--- src/rtl/alu_req_sequencer.sv ---
// Request/response sequencer for an external combinational ALU: accepts one request,
// issues it for a single cycle, captures the result and holds it until consumed.
module alu_req_sequencer #(
   parameter int WIDTH = 32,
   parameter int TAG_W = 4
) (
   input  logic             clk,
   input  logic             rst,
   input  logic             in_valid,
   output logic             in_ready,
   input  logic [2:0]       in_opcode,
   input  logic [WIDTH-1:0] in_a,
   input  logic [WIDTH-1:0] in_b,
   input  logic [TAG_W-1:0] in_tag,
   output logic [WIDTH-1:0] alu_a,
   output logic [WIDTH-1:0] alu_b,
   output logic [2:0]       alu_opcode,
   input  logic [WIDTH-1:0] alu_result,
   output logic             out_valid,
   input  logic             out_ready,
   output logic [WIDTH-1:0] out_result,
   output logic [TAG_W-1:0] out_tag,
   output logic             out_err,
   output logic [15:0]      op_count
);

   localparam logic [2:0] OP_XOR = 3'b011;
   localparam logic [2:0] OP_NE  = 3'b100;

   typedef enum logic [1:0] {IDLE, ISSUE, RESP} state_t;

   state_t             r_state;
   logic               r_out_valid;
   logic [WIDTH-1:0]   r_out_result;
   logic [TAG_W-1:0]   r_out_tag;
   logic               r_out_err;
   logic [15:0]        r_op_count;
   logic [WIDTH-1:0]   r_alu_a;
   logic [WIDTH-1:0]   r_alu_b;
   logic [2:0]         r_alu_opcode;
   logic               w_accept;

   function automatic logic is_legal(input logic [2:0] op);
      return (op == OP_XOR) || (op == OP_NE);
   endfunction

   function automatic logic [15:0] sat_inc(input logic [15:0] v);
      return (v == 16'hFFFF) ? v : v + 16'd1;
   endfunction

   // in_ready decodes registered state only; rst masks it so nothing is taken during reset
   assign in_ready   = (r_state == IDLE) && !rst;
   assign w_accept   = in_valid && in_ready;

   assign out_valid  = r_out_valid;
   assign out_result = r_out_result;
   assign out_tag    = r_out_tag;
   assign out_err    = r_out_err;
   assign op_count   = r_op_count;
   assign alu_a      = r_alu_a;
   assign alu_b      = r_alu_b;
   assign alu_opcode = r_alu_opcode;

   always_ff @(posedge clk) begin
      if (rst) begin
         r_state      <= IDLE;
         r_out_valid  <= 1'b0;
         r_out_result <= '0;
         r_out_tag    <= '0;
         r_out_err    <= 1'b0;
         r_op_count   <= '0;
         r_alu_a      <= '0;
         r_alu_b      <= '0;
         r_alu_opcode <= '0;
      end else begin
         case (r_state)
            IDLE: begin
               if (w_accept) begin
                  r_out_tag <= in_tag;
                  if (is_legal(in_opcode)) begin
                     // ALU operand registers change only on a legal issue
                     r_alu_a      <= in_a;
                     r_alu_b      <= in_b;
                     r_alu_opcode <= in_opcode;
                     r_out_err    <= 1'b0;
                     r_state      <= ISSUE;
                  end else begin
                     r_out_result <= '0;
                     r_out_err    <= 1'b1;
                     r_out_valid  <= 1'b1;
                     r_state      <= RESP;
                  end
               end
            end
            ISSUE: begin
               r_out_result <= alu_result;
               r_out_valid  <= 1'b1;
               r_state      <= RESP;
            end
            RESP: begin
               if (out_ready) begin
                  r_out_valid <= 1'b0;
                  r_state     <= IDLE;
                  if (!r_out_err) r_op_count <= sat_inc(r_op_count);
               end
            end
            default: begin
               r_out_valid <= 1'b0;
               r_state     <= IDLE;
            end
         endcase
      end
   end

endmodule

--- config.mk ---
export PLATFORM = asap7
export DESIGN_NAME = alu_req_sequencer
export DESIGN_NICKNAME = d
export VERILOG_FILES = /design/src/rtl/alu_req_sequencer.sv
export SDC_FILE = /design/constraint.sdc
export NUM_CORES = 1
export LEC_CHECK = 0
export BUFFER_PORTS_ARGS = -buffer_cell BUFx2_ASAP7_75t_R
export CORE_MARGIN = 3
export CORE_UTILIZATION = 41
export CORNER = BC
export DETAILED_ROUTE_END_ITERATION = 12
export PLACE_DENSITY = 0.74
export SKIP_CTS_REPAIR_TIMING = 1
export SKIP_LAST_GASP = 1
export SLEW_MARGIN = 40
export SYNTH_ARGS = -nofsm -noshare
export SYNTH_HDL_FRONTEND = slang
export SYNTH_SLANG_ARGS = --single-unit
export TNS_END_PERCENT = 30
--- constraint.sdc ---
# times in ps, capacitances in fF
create_clock -name clk -period 220 [get_ports clk]
set_clock_uncertainty 5 [all_clocks]
set_input_delay 22 -clock clk [delete_from_list [all_inputs] [get_ports clk]]
set_output_delay 22 -clock clk [all_outputs]
set_load 5 [all_outputs]
==> run_results.csv, run 1 <==
group,metric,value,unit
yosys,syn_inst,533,
drt,avgRoutedWirePerCell,2.294,um
worst_setup_path,endpoint_kind,"register",
drt,postRouteWirelength,2422,um
clock_tree,clkLatencyLatePin,61,ps
clock_tree,cts_tree,"built",
layout,final_util,65.18,%
yosys,ys_seq_area_share,51.02,%
drt,route.m3.wl,1062,um
placed_design,portBuffers,228,
layout,n_antenna_cell,0,
drt,firstDrtPassIters,4,
flow_run,maxCapViolCount,0,
worst_setup_path,critPathRequiredTime,270,ps
worst_hold_path,hp-class,"in2reg",
worst_setup_path,worstPathArrival,265,ps
drt,vias_per_cell,6.272,
worst_setup_path,path_cells,"INVx1, OR4x1, OR3x1, AO21x2, BUFx6f, AO32x1, BUFx2",
floorplan,start_util,42.40,%
placed_design,hpwl,1765,um
clock_tree,clockRootBuffer,"BUFx4",
layout,finish.net_count,1057,
outcome,violations,"hold timing",
worst_setup_path,critPathSlowestCell,"DFFHQNx1",
sta,setup_viol,0,
outcome,status,"finished, violations left",
worst_setup_path,path_max_fanout,34,
global_routing,gr-usage-all-layers,7.024,%
floorplan,core,165.8,um^2
sta,slew_headroom,61.39,%
placed_design,pre_cts_slack,10.42,ps
drt,drtIter0Drc,155,
sta,slew_violations,0,
pwr,cellPowerDensity,20940,nW/um^2
drt,vias,6623,
global_routing,grt_overflow,0,
placed_design,gp_congestion,0.5423,
placed_design,dp_cells,846,
floorplan,fp.dieH,19.09,um
pwr,p_total,2.263,mW
floorplan,row_count,47,
floorplan,boundaryPins,229,
worst_setup_path,start_kind,"register",
global_routing,grt_pass1_wl,3128,um
pwr,p_leak,74.51,nW
sta,hold_viol,9,
yosys,synth_cell_types,26,
layout,design_area,108.1,um^2
clock_tree,cts_made_buffers,17,
clock_tree,htree_num_levels,4,
drt,dr_wl_m4,364,um
drt,drcViolationCount,0,
yosys,syn-mean-instance-area,0.1319,um^2
drt,m2_length,726,um
sta,setup-tns-final,0,ps
drt,postRouteAntennaNets,0,
clock_tree,cts_num_sinks,123,
global_routing,grt_max_degree,118,
sta,holdWs,-7.128,ps
sta,fin_crit_sh,97.74,%
floorplan,die_x,19.09,um
layout,fillerInstances,718,
placed_design,place_area,89.14,um^2
layout,layout_commonest_cell,"BUFx2",
clock_tree,cts.clk_slew.worst_paths,11,ps
sta,period_needed,215.0,ps
global_routing,grt_pass1_vias,5418,
sta,max_freq,4651,MHz
yosys,yosys_warnings,1,
worst_setup_path,critical-path-max-stage-delay,49,ps
yosys,ys_ff_latch,123,
layout,area_growth,53.73,%
yosys,postSynthNetCount,640,
sta,rsz0062_at_grt,"false",
worst_setup_path,worstSetupPathType,"reg2reg",
yosys,syn-cell-area,70.31,um^2
sta,setup_slack,4.981,ps
clock_tree,cts_max_path_buffers,2,
layout,layout_common_cells,"BUFx2 (406), INVx1 (128), DFFHQNx1 (123), OR2x2 (67), OA211x2 (65)",
layout,drive_gt1_share,63.83,%
pwr,irDropWorstVdd,8.030,mV
floorplan,dieArea,364.6,um^2
sta,tightestPinTransition,123.5,ps
layout,fin_cells,1056,
==> area by class of cell <==
class / instances / area (um^2) / area share (%)
clock buffers: 25 / 5.365 / 4.964
flip-flops and latches: 123 / 35.87 / 33.18
multi-input cells: 247 / 25.78 / 23.85
well taps: 94 / 2.741 / 2.536
inverters: 130 / 5.745 / 5.315
repair buffers: 431 / 32.09 / 29.69
clock inverters: 6 / 0.4957 / 0.4587
==> critical path, delay by kind of cell, from the launching register on <==
kind            cells  cell delay, ps
compound gates      2              47
buf+inv             3              50
flops               1              49
simple gates        2              53
==> synth_stat cells (all sizes together) <==
library cell	number	area share, %
XNOR2	6	1.4
AND3	11	1.4
NAND2	10	1.2
NOR2	1	0.12
AOI21	4	0.66
OA21	4	0.58
DFFHQN	123	51
OR4	13	1.9
OA211	65	11
AOI211	2	0.50
OAI21	5	0.83
AND2	6	0.75
AND4	1	0.17
OR5	1	0.17
OR3	10	1.2
NOR3	2	0.46
BUF	33	4.1
AO32	32	5.3
AO21	7	0.89
OR2	67	8.3
INV	130	8.2
==> path summary, 6_finish.rpt <==
| path | from | to | slack (ps) | cells after the start |
|---|---|---|---|---|
| hold reg to reg | op_count[15] | op_count[15] | 35 | 1 |
| setup / recovery | r_state[0] | out_result[11] | 5 | 7 |
| hold / removal | alu_result[31] | out_result[31] | -7 | 4 |
| setup reg to reg | r_state[0] | out_result[11] | 5 | 7 |
==> per-layer routing <==
| metal | global-route usage, % | share of wire, % | vias up |
|---|---|---|---|
| M1 | - | - | 2584 |
| M2 | 12.20 | 30 | 3346 |
| M3 | 11.92 | 44 | 524 |
| M4 | 5.626 | 15 | 169 |
| M5 | 5.400 | 11 | 0 |
| M6 | 0 | 0 | 0 |
| M7 | 0 | 0 | - |
==> power breakdown <==
group	switching (mW)	internal [mW]
Sequential	0.00950	0.887
Clock	0.365	0.702
Combinational	0.145	0.155
Total	0.519	1.74
==> kinds of logic (layout without fill, tap and decap cells) <==
family	count (synthesis)	in the layout	share of synthesized area, %
flip-flops	123	123	51.02
AND/OR/NAND/NOR	122	122	15.74
AO/OA/AOI/OAI	119	119	19.56
buffers and inverters	163	592	12.32
XOR/XNOR	6	6	1.369
==> flip-flops by register name (all words and copies together) (netlist names) <==
register	cells
alu_b	32
out_err	1
out_valid	1
r_state	2
out_result	32
alu_opcode	3
op_count	16
alu_a	32
out_tag	4
(Power assumes the default switching activity.)
==> inputs of run 2 (changes only) <==
--- a/config.mk
+++ b/config.mk
@@ -6,11 +6,13 @@
 export NUM_CORES = 1
 export LEC_CHECK = 0
 export BUFFER_PORTS_ARGS = -buffer_cell BUFx2_ASAP7_75t_R
+export CORE_ASPECT_RATIO = 2
 export CORE_MARGIN = 3
 export CORE_UTILIZATION = 41
 export CORNER = BC
+export CTS_CLUSTER_SIZE = 40
 export DETAILED_ROUTE_END_ITERATION = 12
-export PLACE_DENSITY = 0.74
+export PLACE_DENSITY_LB_ADDON = 0.12
 export SKIP_CTS_REPAIR_TIMING = 1
 export SKIP_LAST_GASP = 1
 export SLEW_MARGIN = 40
==> run_results.csv, run 2 (same netlist as run 1, synthesis figures left out) <==
group,metric,value,unit
pwr,irDropWorstVdd,8.645,mV
worst_setup_path,r2r_end,"out_result[14]",
drt,firstDrtPassIters,4,
clock_tree,cts_tree,"built",
floorplan,row_count,67,
global_routing,grt_max_degree,64,
layout,area_growth,55.04,%
clock_tree,clockRootBuffer,"BUFx4",
global_routing,gr-usage-all-layers,6.820,%
outcome,status,"finished, violations left",
floorplan,core,167.0,um^2
worst_setup_path,r2r-start,"r_state[0]",
worst_setup_path,path_max_fanout,34,
sta,fin_crit_sh,101.9,%
placed_design,portBuffers,228,
pwr,p_total,2.186,mW
worst_setup_path,endpoint_kind,"register",
pwr,p_leak,74.47,nW
worst_hold_path,min_from,"alu_result[28]",
pwr,cellPowerDensity,20060,nW/um^2
flow_run,maxCapViolCount,0,
sta,setup-tns-final,-9.944,ps
sta,setup_viol,4,
clock_tree,cts_max_path_buffers,2,
floorplan,die_x,15.26,um
layout,final_util,65.25,%
outcome,violations,"setup timing",
layout,layout_common_cells,"BUFx2 (413), INVx1 (128), DFFHQNx1 (122), OR2x2 (67), OA211x2 (65)",
drt,drtIter0Drc,157,
floorplan,dieArea,374.1,um^2
sta,slew_violations,0,
drt,postRouteWirelength,2339,um
worst_hold_path,hp-class,"in2reg",
clock_tree,cts_num_sinks,123,
worst_setup_path,worstPathArrival,274,ps
clock_tree,htree_num_levels,4,
clock_tree,cts_made_buffers,17,
drt,vias_per_cell,5.788,
worst_setup_path,ff2ff_path_depth,7,
layout,drive_gt1_share,63.93,%
global_routing,grt_pass1_wl,3161,um
placed_design,gp_congestion,0.5535,
drt,postRouteAntennaNets,0,
global_routing,grt_overflow,0,
sta,tightestPinTransition,112.9,ps
worst_hold_path,min_to,"out_result[28]",
floorplan,boundaryPins,229,
sta,slew_headroom,64.71,%
drt,drcViolationCount,0,
worst_setup_path,critPathRequiredTime,270,ps
floorplan,fp.dieH,24.52,um
worst_setup_path,start_kind,"register",
clock_tree,cts.clk_slew.worst_paths,12,ps
sta,max_freq,4460,MHz
sta,hold_viol,0,
worst_hold_path,hold_path_depth,5,
clock_tree,clkLatencyLatePin,62,ps
worst_setup_path,r2r_setup_slack,-4,ps
drt,vias,6344,
placed_design,hpwl,1742,um
layout,finish.net_count,1058,
layout,n_antenna_cell,0,
worst_setup_path,worstSetupPathType,"reg2reg",
sta,period_needed,224.2,ps
sta,setup_slack,-4.202,ps
layout,layout_commonest_cell,"BUFx2",
global_routing,grt_pass1_vias,5416,
drt,avgRoutedWirePerCell,2.134,um
floorplan,start_util,42.09,%
==> run 2: worst max-delay path by stage <==
| stage | end | slack, ps | from | cells after the start |
|---|---|---|---|---|
| finish | out_result[14] | -4 | r_state[0] | 7 |
| detailed placement | op_count[10] | 10 | op_count[3] | 5 |
| CTS | op_count[10] | 13 | op_count[3] | 5 |
| global placement | op_count[10] | 13 | op_count[3] | 5 |
| global route | out_result[16] | -0.2 | r_state[1] | 7 |
| floorplan | op_count[10] | 7 | op_count[0] | 5 |
==> run 2: critical path, stage by stage, from the launching register on <==
cell	delay, ps
DFFHQNx1	49
INVx1	16
OR4x1	29
OR3x1	25
AO21x2	19
BUFx6f	18
AO32x1	30
BUFx2	14
==> run 2: final cells by class <==
| type | instances | area, um^2 |
|---|---|---|
| clock inverter | 3 | 0.2187 |
| sequential | 123 | 35.88 |
| fill | 818 | 58.04 |
| multi-input combinational | 247 | 25.78 |
| timing repair buffer | 432 | 32.27 |
| inverter | 130 | 5.745 |
| tap | 134 | 3.907 |
| clock buffer | 27 | 5.205 |
==> run 2: through the flow <==
step	worst slack (ps)	std cells	area, um^2	hold WS [ps]
2_1_floorplan	7.020	533	70.30	19.63
3_3_place_gp	12.65	883	90.22	31.41
3_5_place_dp	10.44	883	90.22	31.65
4_1_cts	12.93	913	95.64	-36.24
5_1_grt	-0.1979	1096	109.0	0.8396
6_report	-4.202	1096	109.0	3.503
==> run 2: layer usage <==
metal	share of wire, %	routed length [um]	GRT usage [%]
M4	17	396	6.607
M3	42	993	10.95
M7	0	0	0
M5	8.6	201	4.977
M6	0	0	0
M2	32	746	11.84
==> run 2: power by group <==
| group | switching (mW) | total, mW | internal, mW | leakage (nW) |
|---|---|---|---|---|
| Sequential | 0.00968 | 0.897 | 0.887 | 20.2 |
| Combinational | 0.141 | 0.295 | 0.154 | 49.2 |
| Clock | 0.343 | 0.995 | 0.652 | 5.02 |
| Total | 0.494 | 2.19 | 1.69 | 74.5 |
==> inputs of run 3 (changes only) <==
==> constraint.sdc (replaced) <==
# times in ps, capacitances in fF
create_clock -name clk -period 180 [get_ports clk]
set_clock_uncertainty 5 [all_clocks]
set_input_delay 18 -clock clk [delete_from_list [all_inputs] [get_ports clk]]
set_output_delay 18 -clock clk [all_outputs]
set_load 5 [all_outputs]
==> run_results.csv, run 3 (same netlist as run 1, synthesis figures left out) <==
group,metric,value,unit
sta,period_needed,201.9,ps
pwr,p_int,2.085,mW
worst_hold_path,hp-class,"in2reg",
clock_tree,clkLatencyLatePin,61,ps
sta,setup-tns-final,-888.7,ps
placed_design,gp_congestion,0.5682,
placed_design,place_area,91.66,um^2
sta,slew_violations,0,
pwr,seqPwrFrac,40.6,%
drt,postRouteWirelength,2467,um
pwr,clock_power_share,44.9,%
layout,area_growth,61.34,%
drt,vias_per_cell,5.903,
clock_tree,cts.clk_slew.worst_paths,11,ps
drt,vias,6724,
sta,rsz0062_at_grt,"true",
pwr,p_leak,80.02,nW
outcome,status,"finished, violations left",
clock_tree,clockRootBuffer,"BUFx4",
floorplan,row_count,67,
drt,postRouteAntennaNets,0,
clock_tree,htree_num_levels,4,
clock_tree,cts_max_path_buffers,2,
global_routing,grt_max_degree,58,
sta,hold_viol,44,
sta,holdWs,-12.09,ps
clock_tree,cts_tree,"built",
sta,max_freq,4952,MHz
floorplan,core,167.0,um^2
pwr,switching_power,0.6118,mW
sta,tightestPinTransition,125.1,ps
clock_tree,cts_made_buffers,17,
outcome,violations,"hold timing, setup timing",
global_routing,gr-usage-all-layers,6.913,%
worst_setup_path,start_kind,"register",
layout,layout_common_cells,"BUFx2 (426), INVx1 (128), DFFHQNx1 (122), OR2x2 (67), OA211x2 (65)",
worst_setup_path,path_max_fanout,8,
floorplan,dieArea,374.1,um^2
worst_setup_path,critPathRequiredTime,228,ps
drt,drtIter0Drc,167,
sta,setup_viol,112,
floorplan,boundaryPins,229,
clock_tree,cts_num_sinks,123,
layout,seq_area,35.88,um^2
worst_setup_path,worstPathArrival,250,ps
layout,drive_gt1_share,65.57,%
drt,firstDrtPassIters,3,
worst_setup_path,r2r-start,"op_count[1]",
worst_setup_path,endpoint_kind,"register",
floorplan,start_util,42.09,%
worst_setup_path,worstSetupPathType,"reg2reg",
global_routing,grt_overflow,0,
layout,fillerInstances,849,
drt,drcViolationCount,0,
sta,slew_headroom,60.90,%
pwr,swShare,22.69,%
global_routing,grt_pass1_vias,5534,
global_routing,grt_pass1_wl,3186,um
layout,n_antenna_cell,0,
layout,finish.net_count,1100,
pwr,cellPowerDensity,23770,nW/um^2
placed_design,portBuffers,228,
placed_design,pre_cts_slack,-25.46,ps
layout,final_util,67.91,%
sta,fin_crit_sh,112.2,%
floorplan,die_x,15.26,um
layout,multi_input_area,25.79,um^2
drt,avgRoutedWirePerCell,2.166,um
pwr,power_frac_comb,14.5,%
worst_setup_path,crit_start,"op_count[1]",
worst_hold_path,min_from,"alu_result[6]",
layout,design_area,113.4,um^2
pwr,irDropWorstVdd,9.495,mV
flow_run,maxCapViolCount,0,
layout,layout_commonest_cell,"BUFx2",
floorplan,fp.dieH,24.52,um
placed_design,hpwl,1798,um
sta,setup_slack,-21.95,ps
-- run 3: cell types whose count changed in the layout (fill, tap and decap cells not counted) --
cell	before	now
BUFx24	3	1
BUFx4f	5	4
BUFx3	18	37
BUFx2	413	426
OR4x1	13	12
BUFx12	1	3
BUFx6f	2	9
OR4x2	0	1
BUFx12f	0	5
-- run 3: worst paths after layout --
| path | slack, ps | cells past startpoint | end |
|---|---|---|---|
| worst max register to register | -22 | 5 | op_count[10] |
| worst min register to register | 41 | 2 | out_result[10] |
| worst max-delay path | -22 | 5 | op_count[10] |
| worst min-delay path | -12 | 4 | out_result[6] |
-- run 3: area by class of cell --
type,instances,area share (%)
Inverter,130,5.064
Multi-Input combinational cell,247,22.74
Timing Repair Buffer,474,32.35
Sequential cell,123,31.63
Clock inverter,3,0.1928
Clock buffer,28,4.576
Tap cell,134,3.445
-- run 3: metal layers --
layer  part of all wire (%)  global-route usage [%]  wire length [um]  up-vias
M1                        -                       -                 -     2670
M2                       30                   11.43               737     3494
M3                       47                   12.18              1158      440
M4                       16                   6.226               400      120
M5                      6.9                   4.656               170        0
M6                        0                       0                 0        0
M7                        0                       0                 0        -
-- run 3: power by group through the flow --
stage          registers, mW  logic [mW]  clock network [mW]
3_3_place_gp            1.12       0.283                   0
6_report                1.10       0.391                1.21
3_5_place_dp            1.13       0.285                   0
2_1_floorplan           1.13       0.175                   0
5_1_grt                 1.10       0.408                1.26
4_1_cts                 1.10       0.286                1.23
-- run 3: critical path, stage by stage (launching register included) --
cell and delay, ps:
DFFHQNx1 39, OR4x1 31, OR4x2 38, OR4x1 40, XNOR2x2 24, AND2x2 14
-- run 3: metrics by stage --
stage | std cells | hold slack (ps) | power (mW)
3_5_place_dp | 900 | 27.66 | 1.410
2_1_floorplan | 533 | 15.63 | 1.301
6_report | 1139 | -12.09 | 2.697
5_1_grt | 1139 | -16.58 | 2.765
3_3_place_gp | 900 | 27.41 | 1.408
4_1_cts | 931 | -38.58 | 2.606
